**src/rtl/lcb_rx_frame_pkg.sv**
```systemverilog
// Shared constants for the LCB serial receiver: FSM state encoding,
// default timing parameters, error counter ceiling and a parity helper.
package lcb_rx_pkg;

   localparam int BIT_CYCLES_DEF  = 32;
   localparam int FRAME_BYTES_DEF = 15;
   localparam int VALID_HOLD_DEF  = 4;
   localparam int GAP_TIMEOUT_DEF = 640;

   localparam logic [7:0] ERRCNT_MAX = 8'hFF;

   localparam logic [2:0] ST_IDLE      = 3'd0;
   localparam logic [2:0] ST_START     = 3'd1;
   localparam logic [2:0] ST_DATA      = 3'd2;
   localparam logic [2:0] ST_PARITY    = 3'd3;
   localparam logic [2:0] ST_STOP      = 3'd4;
   localparam logic [2:0] ST_WAIT_HIGH = 3'd5;

   typedef logic [7:0] lcb_byte_t;

   // Even parity: the parity bit that makes the total count of ones even.
   function automatic logic even_parity(input lcb_byte_t b);
      return ^b;
   endfunction

endpackage

```
**src/rtl/lcb_rx_frame_sync.sv**
```systemverilog
// Two-flop synchroniser for the asynchronous serial line plus falling-edge
// detect. Flops reset to 1 so a released reset never looks like a start edge.
module lcb_rx_sync (
   input  logic clk_i,
   input  logic reset_i,
   input  logic rx_i,
   output logic rx_sync_o,
   output logic fall_o
);

   logic meta_q;
   logic sync_q;
   logic prev_q;

   // Synchronise the line and keep one cycle of history for edge detection.
   always_ff @(posedge clk_i or posedge reset_i) begin
      if (reset_i) begin
         meta_q <= 1'b1;
         sync_q <= 1'b1;
         prev_q <= 1'b1;
      end else begin
         meta_q <= rx_i;
         sync_q <= meta_q;
         prev_q <= sync_q;
      end
   end

   assign rx_sync_o = sync_q;
   assign fall_o    = prev_q & ~sync_q;

endmodule

```
**src/rtl/lcb_rx_frame.sv**
```systemverilog
// LCB telemetry line receiver: deserialises 8N1 bytes (8E1 when
// LCB_RX_PARITY_EN is defined), tracks the position inside the LCB frame,
// and reports framing errors / inter-byte gap timeouts as frameErr+resync.
//
// state     | meaning
// ----------+-----------------------------------------------------------
// IDLE      | line idle, waiting for a start edge; gap timer runs here
// START     | waiting for mid start bit; high sample means a glitch
// DATA      | sampling 8 data bits, LSB first, one bit period apart
// PARITY    | sampling the even parity bit (LCB_RX_PARITY_EN only)
// STOP      | sampling the stop bit; 1 accepts the byte, 0 is an error
// WAIT_HIGH | after an error, hold off until the line returns high
module lcb_rx_frame
   import lcb_rx_pkg::*;
#(
   parameter int BIT_CYCLES  = BIT_CYCLES_DEF,
   parameter int FRAME_BYTES = FRAME_BYTES_DEF,
   parameter int VALID_HOLD  = VALID_HOLD_DEF,
   parameter int GAP_TIMEOUT = GAP_TIMEOUT_DEF
) (
   input  logic       clk_i,
   input  logic       reset_i,
   input  logic       rx_i,
   output logic [7:0] rawData_o,
   output logic       rxValid_o,
   output logic [3:0] byteIdx_o,
   output logic       frameDone_o,
   output logic       frameErr_o,
   output logic       resync_o,
   output logic [7:0] errCnt_o
);

   localparam int BCW = $clog2(BIT_CYCLES);
   localparam int HW  = $clog2(VALID_HOLD + 1);
   localparam int GW  = $clog2(GAP_TIMEOUT + 1);

   localparam logic [BCW-1:0] BIT_HALF = BCW'(BIT_CYCLES / 2);
   localparam logic [BCW-1:0] BIT_FULL = BCW'(BIT_CYCLES - 1);
   localparam logic [3:0]     POS_LAST = 4'(FRAME_BYTES - 1);

   logic rx_s;
   logic rx_fall;

   logic [2:0]     state_q,    state_d;
   logic [BCW-1:0] bit_cnt_q,  bit_cnt_d;
   logic [2:0]     data_cnt_q, data_cnt_d;
   lcb_byte_t      shift_q,    shift_d;
   lcb_byte_t      raw_q,      raw_d;
   logic           valid_q,    valid_d;
   logic [HW-1:0]  hold_q,     hold_d;
   logic [3:0]     idx_q,      idx_d;
   logic [3:0]     pos_q,      pos_d;
   logic           done_q,     done_d;
   logic           err_q,      err_d;
   logic [7:0]     errcnt_q,   errcnt_d;
   logic [GW-1:0]  gap_q,      gap_d;
   logic           gap_run_q,  gap_run_d;

   logic accept;
   logic fail;

   lcb_rx_sync u_sync (
      .clk_i     (clk_i),
      .reset_i   (reset_i),
      .rx_i      (rx_i),
      .rx_sync_o (rx_s),
      .fall_o    (rx_fall)
   );

   // Bit-level FSM, rxValid hold timer, gap timer and frame position.
   always_comb begin
      state_d    = state_q;
      bit_cnt_d  = bit_cnt_q;
      data_cnt_d = data_cnt_q;
      shift_d    = shift_q;
      raw_d      = raw_q;
      valid_d    = valid_q;
      hold_d     = hold_q;
      idx_d      = idx_q;
      pos_d      = pos_q;
      done_d     = 1'b0;
      err_d      = 1'b0;
      errcnt_d   = errcnt_q;
      gap_d      = gap_q;
      gap_run_d  = gap_run_q;
      accept     = 1'b0;
      fail       = 1'b0;

      // rxValid runs off its own timer so errors never cut it short.
      if (valid_q) begin
         if (hold_q == '0) begin
            valid_d = 1'b0;
         end else begin
            hold_d = hold_q - HW'(1);
         end
      end

      case (state_q)
         ST_IDLE: begin
            if (rx_fall) begin
               state_d   = ST_START;
               bit_cnt_d = BIT_HALF;
            end
         end
         ST_START: begin
            if (bit_cnt_q != '0) begin
               bit_cnt_d = bit_cnt_q - BCW'(1);
            end else if (!rx_s) begin
               state_d    = ST_DATA;
               bit_cnt_d  = BIT_FULL;
               data_cnt_d = 3'd7;
            end else begin
               state_d = ST_IDLE;
            end
         end
         ST_DATA: begin
            if (bit_cnt_q != '0) begin
               bit_cnt_d = bit_cnt_q - BCW'(1);
            end else begin
               shift_d   = {rx_s, shift_q[7:1]};
               bit_cnt_d = BIT_FULL;
               if (data_cnt_q == 3'd0) begin
`ifdef LCB_RX_PARITY_EN
                  state_d = ST_PARITY;
`else
                  state_d = ST_STOP;
`endif
               end else begin
                  data_cnt_d = data_cnt_q - 3'd1;
               end
            end
         end
`ifdef LCB_RX_PARITY_EN
         ST_PARITY: begin
            if (bit_cnt_q != '0) begin
               bit_cnt_d = bit_cnt_q - BCW'(1);
            end else if (rx_s == even_parity(shift_q)) begin
               state_d   = ST_STOP;
               bit_cnt_d = BIT_FULL;
            end else begin
               fail    = 1'b1;
               state_d = ST_WAIT_HIGH;
            end
         end
`endif
         ST_STOP: begin
            if (bit_cnt_q != '0) begin
               bit_cnt_d = bit_cnt_q - BCW'(1);
            end else if (rx_s) begin
               // Straight back to IDLE: a back-to-back start edge is only
               // half a bit away.
               accept  = 1'b1;
               state_d = ST_IDLE;
            end else begin
               fail    = 1'b1;
               state_d = ST_WAIT_HIGH;
            end
         end
         ST_WAIT_HIGH: begin
            if (rx_s) begin
               state_d = ST_IDLE;
            end
         end
         default: begin
            state_d = ST_IDLE;
         end
      endcase

      // Gap timer: armed by each accepted byte, counts only while idle,
      // and fires once.
      if (state_q == ST_IDLE && gap_run_q) begin
         if (gap_q <= GW'(1)) begin
            gap_run_d = 1'b0;
            gap_d     = '0;
            if (pos_q != 4'd0) begin
               fail = 1'b1;
            end
         end else begin
            gap_d = gap_q - GW'(1);
         end
      end

      if (accept) begin
         raw_d     = shift_q;
         valid_d   = 1'b1;
         hold_d    = HW'(VALID_HOLD - 1);
         idx_d     = pos_q;
         gap_d     = GW'(GAP_TIMEOUT);
         gap_run_d = 1'b1;
         if (pos_q == POS_LAST) begin
            done_d = 1'b1;
            pos_d  = 4'd0;
         end else begin
            pos_d = pos_q + 4'd1;
         end
      end

      if (fail) begin
         err_d = 1'b1;
         pos_d = 4'd0;
         idx_d = 4'd0;
         if (errcnt_q != ERRCNT_MAX) begin
            errcnt_d = errcnt_q + 8'd1;
         end
      end
   end

   // State and output registers; reset mid-byte drops everything silently.
   always_ff @(posedge clk_i or posedge reset_i) begin
      if (reset_i) begin
         state_q    <= ST_IDLE;
         bit_cnt_q  <= '0;
         data_cnt_q <= '0;
         shift_q    <= '0;
         raw_q      <= '0;
         valid_q    <= 1'b0;
         hold_q     <= '0;
         idx_q      <= '0;
         pos_q      <= '0;
         done_q     <= 1'b0;
         err_q      <= 1'b0;
         errcnt_q   <= '0;
         gap_q      <= '0;
         gap_run_q  <= 1'b0;
      end else begin
         state_q    <= state_d;
         bit_cnt_q  <= bit_cnt_d;
         data_cnt_q <= data_cnt_d;
         shift_q    <= shift_d;
         raw_q      <= raw_d;
         valid_q    <= valid_d;
         hold_q     <= hold_d;
         idx_q      <= idx_d;
         pos_q      <= pos_d;
         done_q     <= done_d;
         err_q      <= err_d;
         errcnt_q   <= errcnt_d;
         gap_q      <= gap_d;
         gap_run_q  <= gap_run_d;
      end
   end

   assign rawData_o   = raw_q;
   assign rxValid_o   = valid_q;
   assign byteIdx_o   = idx_q;
   assign frameDone_o = done_q;
   assign frameErr_o  = err_q;
   assign resync_o    = err_q;
   assign errCnt_o    = errcnt_q;

endmodule
```
**config.mk**
```make
export PLATFORM = asap7
export DESIGN_NAME = lcb_rx_frame
export DESIGN_NICKNAME = d
export VERILOG_FILES = /design/src/rtl/lcb_rx_frame_pkg.sv /design/src/rtl/lcb_rx_frame_sync.sv /design/src/rtl/lcb_rx_frame.sv
export SDC_FILE = /design/constraint.sdc
export NUM_CORES = 1
export LEC_CHECK = 0
export BUFFER_PORTS_ARGS = -buffer_cell BUFx4_ASAP7_75t_R
export CAP_MARGIN = 20
export CORE_MARGIN = 1
export CORE_UTILIZATION = 40
export CORNER = TC
export CTS_BUF_LIST = BUFx8_ASAP7_75t_R
export DETAILED_ROUTE_END_ITERATION = 6
export HOLD_SLACK_MARGIN = 15.0
export PLACE_DENSITY = 0.62
export SLEW_MARGIN = 20
export SYNTH_ARGS = -nofsm -noshare
export SYNTH_HDL_FRONTEND = slang
export SYNTH_HIERARCHICAL = 1
export SYNTH_MINIMUM_KEEP_SIZE = 0
export SYNTH_SLANG_ARGS = --single-unit
```
**constraint.sdc**
```tcl
# times in ps, capacitances in fF
create_clock -name clk_i -period 510 [get_ports clk_i]
set_input_delay 0 -clock clk_i [delete_from_list [all_inputs] [get_ports clk_i]]
set_output_delay 0 -clock clk_i [all_outputs]
set_load 1 [all_outputs]
```
======== After elaboration in Yosys (flattened, before gate mapping) ========
Cells that the tools add are included.
Widths: inputs -> output; s select.
word-level totals
  register bits ........................... 63
  input port bits ......................... 3
  output and inout bits ................... 24
  logic and storage cells ................. 112
operators by class
  $add $sub $neg .......................... 6
  order comparisons ....................... 1
  equal/unequal tests ..................... 17
  mux-type cells .......................... 49
  bitwise gates (word level) .............. 3
  reduce and logical (&&, ||, !) cells .... 19
operators by type and width
  kind                   count
  $mux 3                 14
  $mux 10                3
  $mux 5                 5
  $mux 4                 5
  $pmux 5 s4             1
  $mux 1                 18
  $ne 2x2->1 const B     9
  $pmux 3 s5             1
  $le 10x1->1 const B    1
  $reduce_bool 2->1      5
  $sub 10x1->10 const B  1
  $logic_not 3->1        3
  $add 8x1->8 const B    1
  $ne 8x8->1 const B     1
  $reduce_and 2->1       4
  $reduce_bool 4->1      2
  $eq 3x3->1 const B     2
  $pmux 3 s2             1
  $reduce_and 6->1       1
  $sub 3x1->3 const B    2
  $reduce_and 5->1       1
  $reduce_bool 5->1      1
  $sub 5x1->5 const B    1
  $add 4x1->4 const B    1
  other kinds (10)       11

======== Longest topological paths before layout ========
Gate-level depths: netlist of the first run.
  depth in word-level cells ............... 7
  mapped depth ............................ 7

======== Hierarchy ========
The synthesis of the first run kept the hierarchy.
modules (own cells, without submodules)
  module        times used  cells an instance  area an instance (sq um)
  lcb_rx_frame  1           331                47.677
  lcb_rx_sync   1           8                  1.502

======== Worst setup path before layout of the first run ========
OpenSTA, ideal clock, no wires.
  kind .................................... register to register
  from .................................... register bit_cnt_q[0]
  to ...................................... register errcnt_q[7] (netlist: errCnt_o[7])
  arrival time ............................ 267.9 ps
  data required time ...................... 482.4 ps
  path slack .............................. 214.5 ps
  stages on the path, launching flop included .. 7
  path buffers ............................ 1
  path through ............................ DFFASRHQNx1 AND4x2 NAND2x1 OA33x2 BUFx6f OR4x2 NAND2x1
on the way
  longest elaborated chain between the ends .. 7
ends and longest elaborated chain
  what                                   line                 RTL
  start, declared                        lcb_rx_frame.sv:45   logic [BCW-1:0] bit_cnt_q, bit_cnt_d;
  start signal, assigned                 lcb_rx_frame.sv:227  bit_cnt_q <= bit_cnt_d;
  $reduce_bool 5->1 (*)                  lcb_rx_frame.sv:147  if (bit_cnt_q != '0) begin
  $mux 1 (*)                             lcb_rx_frame.sv:147
  $mux 1 (*)                             lcb_rx_frame.sv:98   case (state_q)
  $mux 1                                 lcb_rx_frame.sv:175  if (pos_q != 4'd0) begin
  $mux 1                                 lcb_rx_frame.sv:172  if (gap_q <= GW'(1)) begin
  $mux 1 (*)                             lcb_rx_frame.sv:171  if (state_q == ST_IDLE && gap_run_q) begin
  $reduce_and 2->1 (no source line) (*)  -
  end signal, assigned                   lcb_rx_frame.sv:237  errcnt_q <= errcnt_d;
  end, declared                          lcb_rx_frame.sv:55   logic [7:0] errcnt_q, errcnt_d;
Mark *: on every way between the ends. The rest lies on a longest branch, timed or not.
A chain may end at the register's enable or synchronous reset.

======== Final worst setup path of the first run ========
  from .................................... register state_q[2]
  to ...................................... register errcnt_q[3] (netlist: errCnt_o[3])
on the way
  longest elaborated chain between the ends .. 6
ends and longest elaborated chain
  what                                   line                 RTL
  start, declared                        lcb_rx_frame.sv:44   logic [2:0] state_q, state_d;
  start signal, assigned                 lcb_rx_frame.sv:226  state_q <= state_d;
  $eq 3x3->1                             lcb_rx_frame.sv:98
  $mux 1                                 lcb_rx_frame.sv:98
  $mux 1                                 lcb_rx_frame.sv:175
  $mux 1                                 lcb_rx_frame.sv:172
  $mux 1 (*)                             lcb_rx_frame.sv:171
  $reduce_and 2->1 (no source line) (*)  -
Marked as above.

==> results of run 1 <==
==> layout by cell type (no fill, tap or decap), types with 11 or more instances in the layout <==
| master | Yosys | final |
|---|---|---|
| OR3x1 | 11 | 11 |
| AND3x1 | 20 | 20 |
| OAI21x1 | 13 | 13 |
| INVx1 | 56 | 56 |
| DFFASRHQNx1 | 63 | 63 |
| BUFx4 | 0 | 26 |
| OA21x2 | 23 | 23 |
| AO21x1 | 17 | 17 |
| NAND2x1 | 24 | 24 |
| TIEHIx1 | 2 | 63 |
| AOI21x1 | 11 | 11 |
==> per-layer routing <==
layer / global-route usage (%) / vias to the layer above / part of all wire (%)
M4: 1.564 / 22 / 5.6
M3: 11.78 / 99 / 48
M2: 14.96 / 1899 / 43
M5: 2.642 / 0 / 3.3
M6: 0 / 0 / 0
M1: - / 1257 / -
M7: 0 / - / 0
==> flip-flops by register name (all words and copies together), names as in the netlist <==
signal            flops
state_q               3
data_cnt_q            3
byteIdx_o             4
rxValid_o             1
u_sync/meta_q         1
u_sync/rx_sync_o      1
rawData_o             8
shift_q               8
bit_cnt_q             5
errCnt_o              8
frameDone_o           1
pos_q                 4
hold_q                3
gap_run_q             1
gap_q                10
u_sync/prev_q         1
frameErr_o            1
==> worst register-to-register path, stage delays in order, from the launching register on <==
cell and delay (ps):
DFFASRHQNx1 98, INVx1 53, OR5x1 55, OA33x2 58
OR5x1 56, XNOR2x2 30
==> timing repair <==
action / in CTS / in global routing
hold buffers: 8 / 0
setup buffers: 0 / 0
endpoints found under the hold margin: 64 / 0
resized for setup: 0 / 0
==> power by group <==
group	leakage (nW)	total [mW]	internal, mW	switching [mW]
combinational	34.2	0.0787	0.0348	0.0438
clock	2.85	0.128	0.0707	0.0574
sequential	9.42	0.139	0.115	0.0240
==> layout make-up <==
type	instances	area, um2
multi-input combinational	199	21.04
tie	63	2.756
sequential	63	23.88
inverter	57	2.552
clock inverter	6	0.4374
tap	80	2.333
fill	621	60.35
clock buffer	10	1.750
timing repair buffer	36	3.878
==> path summary, 6_finish.rpt <==
| kind | slack (ps) | cells after the start | end | start |
|---|---|---|---|---|
| setup / recovery | 144 | 5 | errCnt_o[3] | state_q[2] |
| hold / removal | 20 | 5 | errCnt_o[4] | reset_i |
| setup reg to reg | 144 | 5 | errCnt_o[3] | state_q[2] |
| hold reg to reg | 48 | 1 | u_sync/rx_sync_o | u_sync/meta_q |
| max in group asynchronous | 420 | 6 | pos_q[3] | reset_i |
| min in group clk_i | 24 | 5 | u_sync/meta_q | rx_i |
==> cells by family (layout without fill, tap and decap cells) <==
| family | count (synthesis) | count (layout) |
|---|---|---|
| xor gates and xnor gates | 5 | 5 |
| and+or+nand+nor | 110 | 110 |
| other | 2 | 63 |
| buffers and inverters | 75 | 109 |
| DFF | 63 | 63 |
| AOI/OAI and AO/OA | 84 | 84 |
==> metrics by stage <==
stage,cells,area [um2]
after global routing,514,58.63
after CTS,514,58.63
final,514,58.63
after floorplan,400,51.85
after detailed placement,490,55.86
after global placement,488,55.21
==> reports/summary.md, run 1 <==
The first global-routing pass estimated 1391 um of wire. Setup violations remaining at the end of the flow were counted as 0. The fraction of the mapped netlist area in compound gates is 18.91%, and the layout cell share with drive strength beyond 1 is 24.42%. The static leakage power was 46.45 nW.

The routed design uses 396 um of M3 wire. The count of buffers from port buffering is 26. Among all flip-flop cells after synthesis, the most frequent one is DFFASRHQNx1. The average detailed-routed wire length per instance was 1.593 um; the final number of max-transition violations was 0. The logs give 339 for the synthesized instance count and 46 um for the total length of routed M4 wires. Timing analysis after detailed placement gives a worst setup slack of 147.6 ps.

The hold slack came out at 19.88 ps. The I/O pin count came out at 27. The part of the Yosys area used for sequential elements is 48.56%. By area the synthesized netlist is led by DFFASRHQNx1, INVx1, OA21x2. Clock skew on the completed layout was measured at 3.085 ps. Buffers inserted during clock tree synthesis total 9. The dominant cell type by count on the critical path is OR5x1. DFFASRHQNx1 takes more of the synthesized area than any other cell.

Cell type of the slowest stage on the worst timing path: DFFASRHQNx1. After detailed routing, the number of vias per cell comes to 6.375. Summed over all failing endpoints, the final setup total negative slack is 0 ps. For the total grt overflow, the log shows 0. After Yosys synthesis, and, or, nand and nor cells account for 22.15% of the synthesized area.

After synthesis, the most frequently instantiated cells are DFFASRHQNx1, INVx1, NAND2x1. By area, the combinational part of the netlist is dominated by simple AND/OR/NAND/NOR gates. At the worst endpoint, the required time is 546 ps.

The critical path is of the reg2reg type. Across the run, the number of max-cap violations was 0. Of the post-synthesis cell area, the dominant cell type holds 48.56%. Most used standard cell by instance count after synthesis: DFFASRHQNx1. Root cell of the clock tree: BUFx8. The critical path endpoint category was a register.

The flow ran to the end, and the final reports show no timing, DRC or antenna violations. The initial utilization of the core area, before any placement, comes to 41.34%. After detailed routing, the number of remaining DRC violations is 0. Number of global-route vias before repair: 3064. Traced cell by cell, the critical path runs through INVx1, OR5x1, OA33x2, OR5x1, XNOR2x2.

VDD sags by at most 0.002455 V. Summed over all layers, the routed wires come to 819 um. Yosys printed 33 warnings. In this run the worst path has a maximum fanout of 12. STA puts the critical path data arrival time at 402 ps. The xor-xnor portion of the synthesized cell area came out at 1.720%. The final critical path takes up 71.68% of the cycle. The via count is 3277. The min-delay analysis places its worst path in the category in2async. The number of antenna diodes in the final layout is 0. The sum of buffers and inverters on the critical path was 1. The die covers 171.3 um2. The total routing usage reported by global routing was 6.251%; the number of synthesized register bits was 63.

Counting every sink on the clock net gives 63. Measured slew at the worst slew-check pin: 127.5 ps. Of the total synthesized cell area, the portion taken by full adders, half adders and majority gates is 0%. For this run, the detailed router's first-pass iteration total came to 3.

Each instance of the synthesized netlist takes up on average 0.1451 um2. The tools report the final count of hold timing violations as 0. The congestion estimate from routability-driven global placement came to 0.5240. After floorplanning, the core was divided into 40 placement rows.

The startpoint type of the worst setup path was a register. The shortest period the worst path allows works out to 365.5 ps. The number of routed nets with antenna violations was 0; the critical path's largest stage delay was 98 ps.

For the final-stage net count, the log shows 432. The H-tree generated during clock tree synthesis spans 3 levels. Clock-pin slew was measured on the worst setup and hold paths at 15 ps.

Based on the critical path, the design can be clocked at up to 2736 MHz. The utilization after layout is 49.28%. The worst-case clock buffer depth was 2; the later-pin clock latency in the skew report was 53 ps. Power spread over the standard cell area amounts to 5906 nW/um2. The detailed-placement wirelength estimate was 580.3 um. After synthesis, the share of flip-flops with an asynchronous set or reset is 100.0%. The design draws 0.3462 mW.

TritonCTS built the clock tree. In the final routing, the length of wire on M2 measures 349 um. The kind of cell with the highest combined delay along the critical path is simple AND/OR/NAND/NOR gates.

Netlist area before placement: 49.18 um2. The area of the core was 119.0 um2; the number of violations reported at the end of detailed-routing iteration 0 was 79. The max-slew headroom at the worst pin came out at 60.17%. The floorplan step set the die height to 13.09 um. The width of the die came out at 13.09 um. Setup repair after global routing left no endpoint under its margin. Relative to the synthesized area, the layout overhead comes to 19.21%. The post-synthesis cell type count came out at 41.

Entering global routing, the biggest net connects 26 pins. Setup slack on the critical path of the routed design comes to 144.5 ps.
(Power assumes the default switching activity.)
==> run 2: changes to the inputs <==
Clock period 510 ps to 350 ps, I/O delays scaled along.
==> run 2 against run 1 <==
  * Via count increased by 2.7%
  * Critical endpoint unchanged
  * Combinational power up 64%
  * Sequential power grew 40%
==> reports/summary.md, run 2 (synthesis results as in run 1) <==
For the pin with the worst max-slew slack, the measured transition is 181.1 ps. For this run, the top clock speed supported by timing is 3221 MHz. The tree is rooted in a BUFx8. The initial standard-cell utilization of the core was 41.34%; the final worst-path cycle share was 88.71%.

The design draws 0.5126 mW. Leaving out fill and tap cells, the most frequent cells in the layout are DFFASRHQNx1, TIEHIx1, INVx1. STA puts the critical path data required time at 386 ps. The tools report the total grt overflow as 0. TritonCTS built the clock tree. The floorplan step defined a die boundary enclosing 171.3 um2. The floorplan has 40 rows. With fillers left out, the area of the finished cells amounts to 59.33 um2. The congestion estimate from routability-driven global placement came to 0.5400.

The flip-flop count of the largest register after layout was 10; the number of detailed-routing iterations run before antenna repair was 3. For the max-cap violation count, the log shows 0. Relative to the synthesized area, the layout overhead comes to 20.64%.

The routed layout has 3367 vias. The I/O pin count is 27. For the final number of max-transition violations, the log shows 0. Combinational cells account for 25.1% of the total power. Once placement completed, the tool counted placed cells totaling 503.

For the worst-case clock buffer depth, the log shows 2. The clock arrives with 2.775 ps of skew. The start-to-end type of the worst setup path was reg2reg. The count of buffers from port buffering is 26. The tools report the cell area after placement as 56.53 um2. Entering global routing, the biggest net connects 61 pins. In this run, the number of DRC markers left after iteration 0 of detailed routing was 86. gap_q holds more flip-flops than any other register. The number of routed nets with antenna violations is 0, and the largest driver fanout on the critical path is 11. Of the total power, the share spent switching nets is 35.12%. In the routed layout, each cell is associated on average with a via count of 6.389. Global routing used 6.486% of the available tracks across all layers.

The detailed-placement wirelength estimate is 603.9 um. The tools report the critical path endpoint category as a register. The first-pass GRT wire length is 1413 um, and the sum of negative setup slack is 0 ps. The post-CTS setup repair buffer count is 0.

The logs give 346 ps for the worst path arrival time and 53 ps for the later-pin clock latency in the skew report. Number of buffers added by the clock tree synthesis step: 9. The run finished with clean final reports. Clock tree synthesis found a total of 63 sinks. The die is 13.09 um tall. The worst register-to-register path has a setup slack of 40 ps.

For the finished layout, the period the worst path requires is 310.5 ps. The number of gates resized after CTS was 0. Setup repair after global routing left no endpoint under its margin. The core region is 119.0 um2.

The number of standard cells in the final layout excluding fillers was 527; the total power divided by cell area was 8641 nW/um2. The tightest min-delay check is of the in2async type. The internal portion of the total power is 0.3325 mW. For the worst flop-to-flop path, the logic depth is 5.

The worst setup path is launched from a register. For the antenna diode count, the log shows 0. The clock network burns 37.0% of the power.

The logs give 0 for the final count of hold timing violations and 445 for the final-stage net count. The sequential power share was 37.9%. The worst-case IR drop observed on VDD is 0.003448 V. Setup violations remaining at the end of the flow were counted as 0. The DRC violation count after routing is 0, and the width of the die is 13.09 um. The tools report the number of global-route vias before repair as 3108. For the max-slew headroom at the worst pin, the log shows 43.40%.

The final-layout fill cell count was 621. For the final routed wirelength across all metal layers, the log shows 852 um. The CTS clock-pin slew for the worst setup and hold paths is 15 ps. The number of levels in the clock H-tree is 3. The analysis attributes to net switching a power of 0.1801 mW. Dividing the detail-routed wire length by the instance count gives 1.617 um. For this design the static power due to leakage is 48.19 nW. In the final layout, the share of cells above drive strength 1 is 26.40%.
run 2: cell types whose count changed in the layout (fill, tap and decap cells not counted), sizes merged:
| cell | change |
|---|---|
| BUF | +14 |
| INV | -1 |
run 2: what timing repair did:
item	4_1_cts	5_1_grt
endpoints found under the setup margin	0	0
hold buffers	8	0
endpoints found under the hold margin	32	0
run 2: routing by layer:
metal / vias up / wire (um) / global-route usage, %
M7: - / 0 / 0
M6: 0 / 0 / 0
M5: 0 / 27 / 2.838
M4: 23 / 65 / 1.848
M3: 157 / 408 / 12.55
M2: 1905 / 350 / 14.83
M1: 1282 / - / -
run 2: area by class of cell:
class                           instances  area (um2)  area share [%]
Clock inverter                          5      0.2916          0.4915
Sequential cell                        63       23.88           40.26
Timing Repair Buffer                   49       4.549           7.668
Multi-Input combinational cell        199       21.04           35.46
Inverter                               57       2.552           4.301
Tap cell                               80       2.333           3.932
Tie cell                               63       2.756           4.645
Clock buffer                           11       1.925           3.244
run 2: power groups by stage:
stage	combinational, mW	sequential (mW)	clock, mW
after floorplan	0.109	0.198	0
after global placement	0.124	0.197	0
after detailed placement	0.127	0.198	0
after CTS	0.128	0.195	0.192
after global routing	0.136	0.196	0.200
final	0.129	0.195	0.190
run 2: per-stage QoR:
stage / setup slack [ps] / hold slack (ps) / util (%)
4_1_cts: 42.12 / 21.04 / 49.87
3_3_place_gp: 49.21 / 12.55 / 47.51
6_report: 39.53 / 23.24 / 49.87
5_1_grt: 35.60 / 22.70 / 49.87
2_1_floorplan: 54.54 / -10.38 / -
3_5_place_dp: 45.07 / 12.69 / 47.51
run 2: critical path, cell delays in order (launching register included):
cell	delay (ps)
DFFASRHQNx1	73
AND4x2	55
NAND2x1	18
OA33x2	61
OR5x1	53
XNOR2x2	30
run 2: path summary, 6_finish.rpt:
kind | end | startpoint
worst min register to register | u_sync/rx_sync_o | u_sync/meta_q
min in group clk_i | u_sync/meta_q | rx_i
worst max-delay path | errCnt_o[3] | bit_cnt_q[1]
worst min-delay path | u_sync/meta_q | reset_i
worst max register to register | errCnt_o[3] | bit_cnt_q[1]
max in group asynchronous | rxValid_o | reset_i
==> run 3: changes to the inputs <==
Settings changed: CORE_ASPECT_RATIO from default to 1.2, MAX_ROUTING_LAYER from default to M5.
==> run 3 against run 2 <==
  * Fmax is 3.8% lower
  * Clock power up 3%
  * Utilization grew 0.51 points
  * Count of clock-buffer cells in the layout is 1 higher
  * Sequential power hardly changed
==> reports/summary.md, run 3 (synthesis results as in run 1) <==
Dividing the detail-routed via count by the number of cells gives 6.119. The critical path's largest stage delay works out to 81 ps. The count of clock tree sinks was 63.

For the detailed-placement wirelength estimate, the log shows 606.7 um. The largest driver fanout on the critical path is 11. The static leakage power is 49.12 nW, and the final routed wirelength across all metal layers is 816 um. The root cell of the clock tree is BUFx8. The number of cells traversed by the worst hold path was 5; the average detailed-routed wire length per instance was 1.522 um. The run gives 0 as the final count of hold timing violations.

For this run, design rule violations remaining after detail routing come to 0. The run gives 3 as the number of levels in the clock H-tree. Setup violations remaining at the end of the flow were counted as 0. For this run, the post-layout net count is 446.

Setup repair after global routing left no endpoint under its margin. STA classifies the critical path startpoint as a register. TritonCTS built the clock tree. The total overflow left after global routing is 0. The sum of buffers and inverters on the critical path was 0. During I/O placement, the number of pins put on the boundary was 27.

The achievable frequency is 3097 MHz. The cell type of the slowest stage on the worst timing path was DFFASRHQNx1. The count of nets left with antenna violations once routing finished came out at 0. The tools report the number of global-route vias before repair as 3126. The final number of max-transition violations was 0. The tightest hold path in the finished design has a slack of 24.22 ps. The cell family contributing the most delay on the critical path is simple AND/OR/NAND/NOR gates. The run gives 171.5 um2 as the area enclosed by the die boundary. The clock period could shrink to 322.8 ps.

The critical path goes through AND4x2, NAND2x1, OA33x2, OR5x1, XNOR2x2. The count of buffers added on input and output ports is 26. The first TritonRoute pass finished after 4 iterations.

Routability congestion estimate from global placement: 0.5598. For the reg-to-reg setup timing slack, the log shows 27 ps. Dividing total power by cell area gives a power density of 8630 nW/um2. The kind of path behind the tightest hold check was in2reg. The post-route netlist has 26.79% of its cells at a drive strength greater than 1. The tools report the endpoint with the worst hold slack as u_sync/meta_q.

The worst pin sits at a relative slew slack of 68.52%. The number of antenna diodes in the final layout is 0. The die span in y was 14.15 um.

The first-pass GRT wire length was 1387 um. The critical path endpoint category was a register. The measured slew at the worst slew-check pin came out at 100.7 ps. The maximum resistive drop on vdd came out at 0.002643 V. The critical path runs through a total of 5 cells. The largest register by flop count was gap_q. The area growth from synthesis to layout is 22.24%. Summed over all failing endpoints, the final setup total negative slack is 0 ps.

The startpoint identified for the worst hold timing path is rx_i. The final critical path takes up 92.24% of the cycle. Entering global routing, the biggest net connects 23 pins.

Overall power consumption after layout is estimated at 0.5188 mW. The run gives 3.242 ps as the final clock skew. Later-pin clock latency in the skew report: 53 ps.

In this run the core area contains 44 standard-cell rows. For this run, the total global-route usage over all layers was measured as 7.988%. The number of cells on the worst reg-to-reg path is 5. For the area of the core, the log shows 119.3 um2. In this run the critical register-to-register path is launched from bit_cnt_q[0]. Across the run, the number of max-cap violations was 0.

In the layout the commonest cells are DFFASRHQNx1, TIEHIx1, INVx1. From left edge to right edge, the die measures 12.12 um. The endpoint of the most critical register-to-register path is errCnt_o[3]. The detailed router finished its first iteration with 61 violations.

The flow ran to the end, and the final reports show no timing, DRC or antenna violations. The worst-case clock buffer depth came out at 2. The tools report the critical path required time as 385 ps. Clock-pin slew was measured on the worst setup and hold paths at 14 ps.

Gates resized during post-CTS repair numbered 0. Via count: 3280. The worst path arrival time is 358 ps, and the number of buffers added by the clock tree synthesis step is 9.

The start-to-end type of the worst setup path is reg2reg. Once the floorplan was initialized, standard cells occupied 41.21% of the core. The register with the most flip-flops in the layout has 10 of them.
-- run 3: cell count changes in the layout (fill, tap and decap cells not counted), sizes merged --
| cell | delta |
|---|---|
| BUF | +2 |
| INV | -1 |
-- run 3: power by group --
group / leakage (nW) / internal, mW / switching [mW]
Combinational: 36.6 / 0.0551 / 0.0707
Clock: 3.07 / 0.118 / 0.0777
Sequential: 9.42 / 0.168 / 0.0287
-- run 3: cell type report --
| class | instances | area, um2 |
|---|---|---|
| clock inverter | 4 | 0.2333 |
| timing repair buffer | 50 | 4.986 |
| tap | 88 | 2.566 |
| sequential | 63 | 23.88 |
| inverter | 57 | 2.552 |
| clock buffer | 12 | 2.100 |
| tie | 63 | 2.756 |
| multi-input combinational | 199 | 21.04 |
| fill | 636 | 59.21 |
-- run 3: worst reg2reg max path: stages, from the launching register on --
cell and delay (ps):
DFFASRHQNx1 81, AND4x2 59, NAND2x1 19, OA33x2 61
OR5x1 55, XNOR2x2 30
-- run 3: how the worst max path moves through the flow --
stage	from	to	slack, ps
final	bit_cnt_q[0]	errCnt_o[3]	27
after global routing	bit_cnt_q[0]	errCnt_o[3]	20
after CTS	bit_cnt_q[0]	errCnt_o[3]	28
after detailed placement	bit_cnt_q[0]	errCnt_o[3]	33
after global placement	bit_cnt_q[0]	errCnt_o[3]	37
after floorplan	bit_cnt_q[0]	errCnt_o[7]	55
-- run 3: through the flow --
stage / instance area [um2] / instances / setup WS [ps] / util [%]
6_report: 60.11 / 536 / 27.15 / 50.38
5_1_grt: 60.11 / 536 / 20.11 / 50.38
4_1_cts: 60.11 / 536 / 28.34 / 50.38
3_5_place_dp: 57.20 / 512 / 32.72 / 47.94
3_3_place_gp: 56.67 / 510 / 36.82 / 47.50
2_1_floorplan: 51.85 / 400 / 54.54 / -
-- run 3: timing repair --
item | CTS | global route
setup endpoints to repair | 0 | 0
hold endpoints to repair | 21 | 0
hold buffers | 8 | 0
setup buffers | 0 | 0
-- run 3: per-layer routing --
metal  GRT usage (%)  up-vias  routed length (um)
M1                 -     1284                   -
M2             13.34     1852                 332
M3             12.89      122                 421
M4             1.916       22                  44
M5             1.719        0                  18
M6                 -        0                   0
M7                 -        -                   0
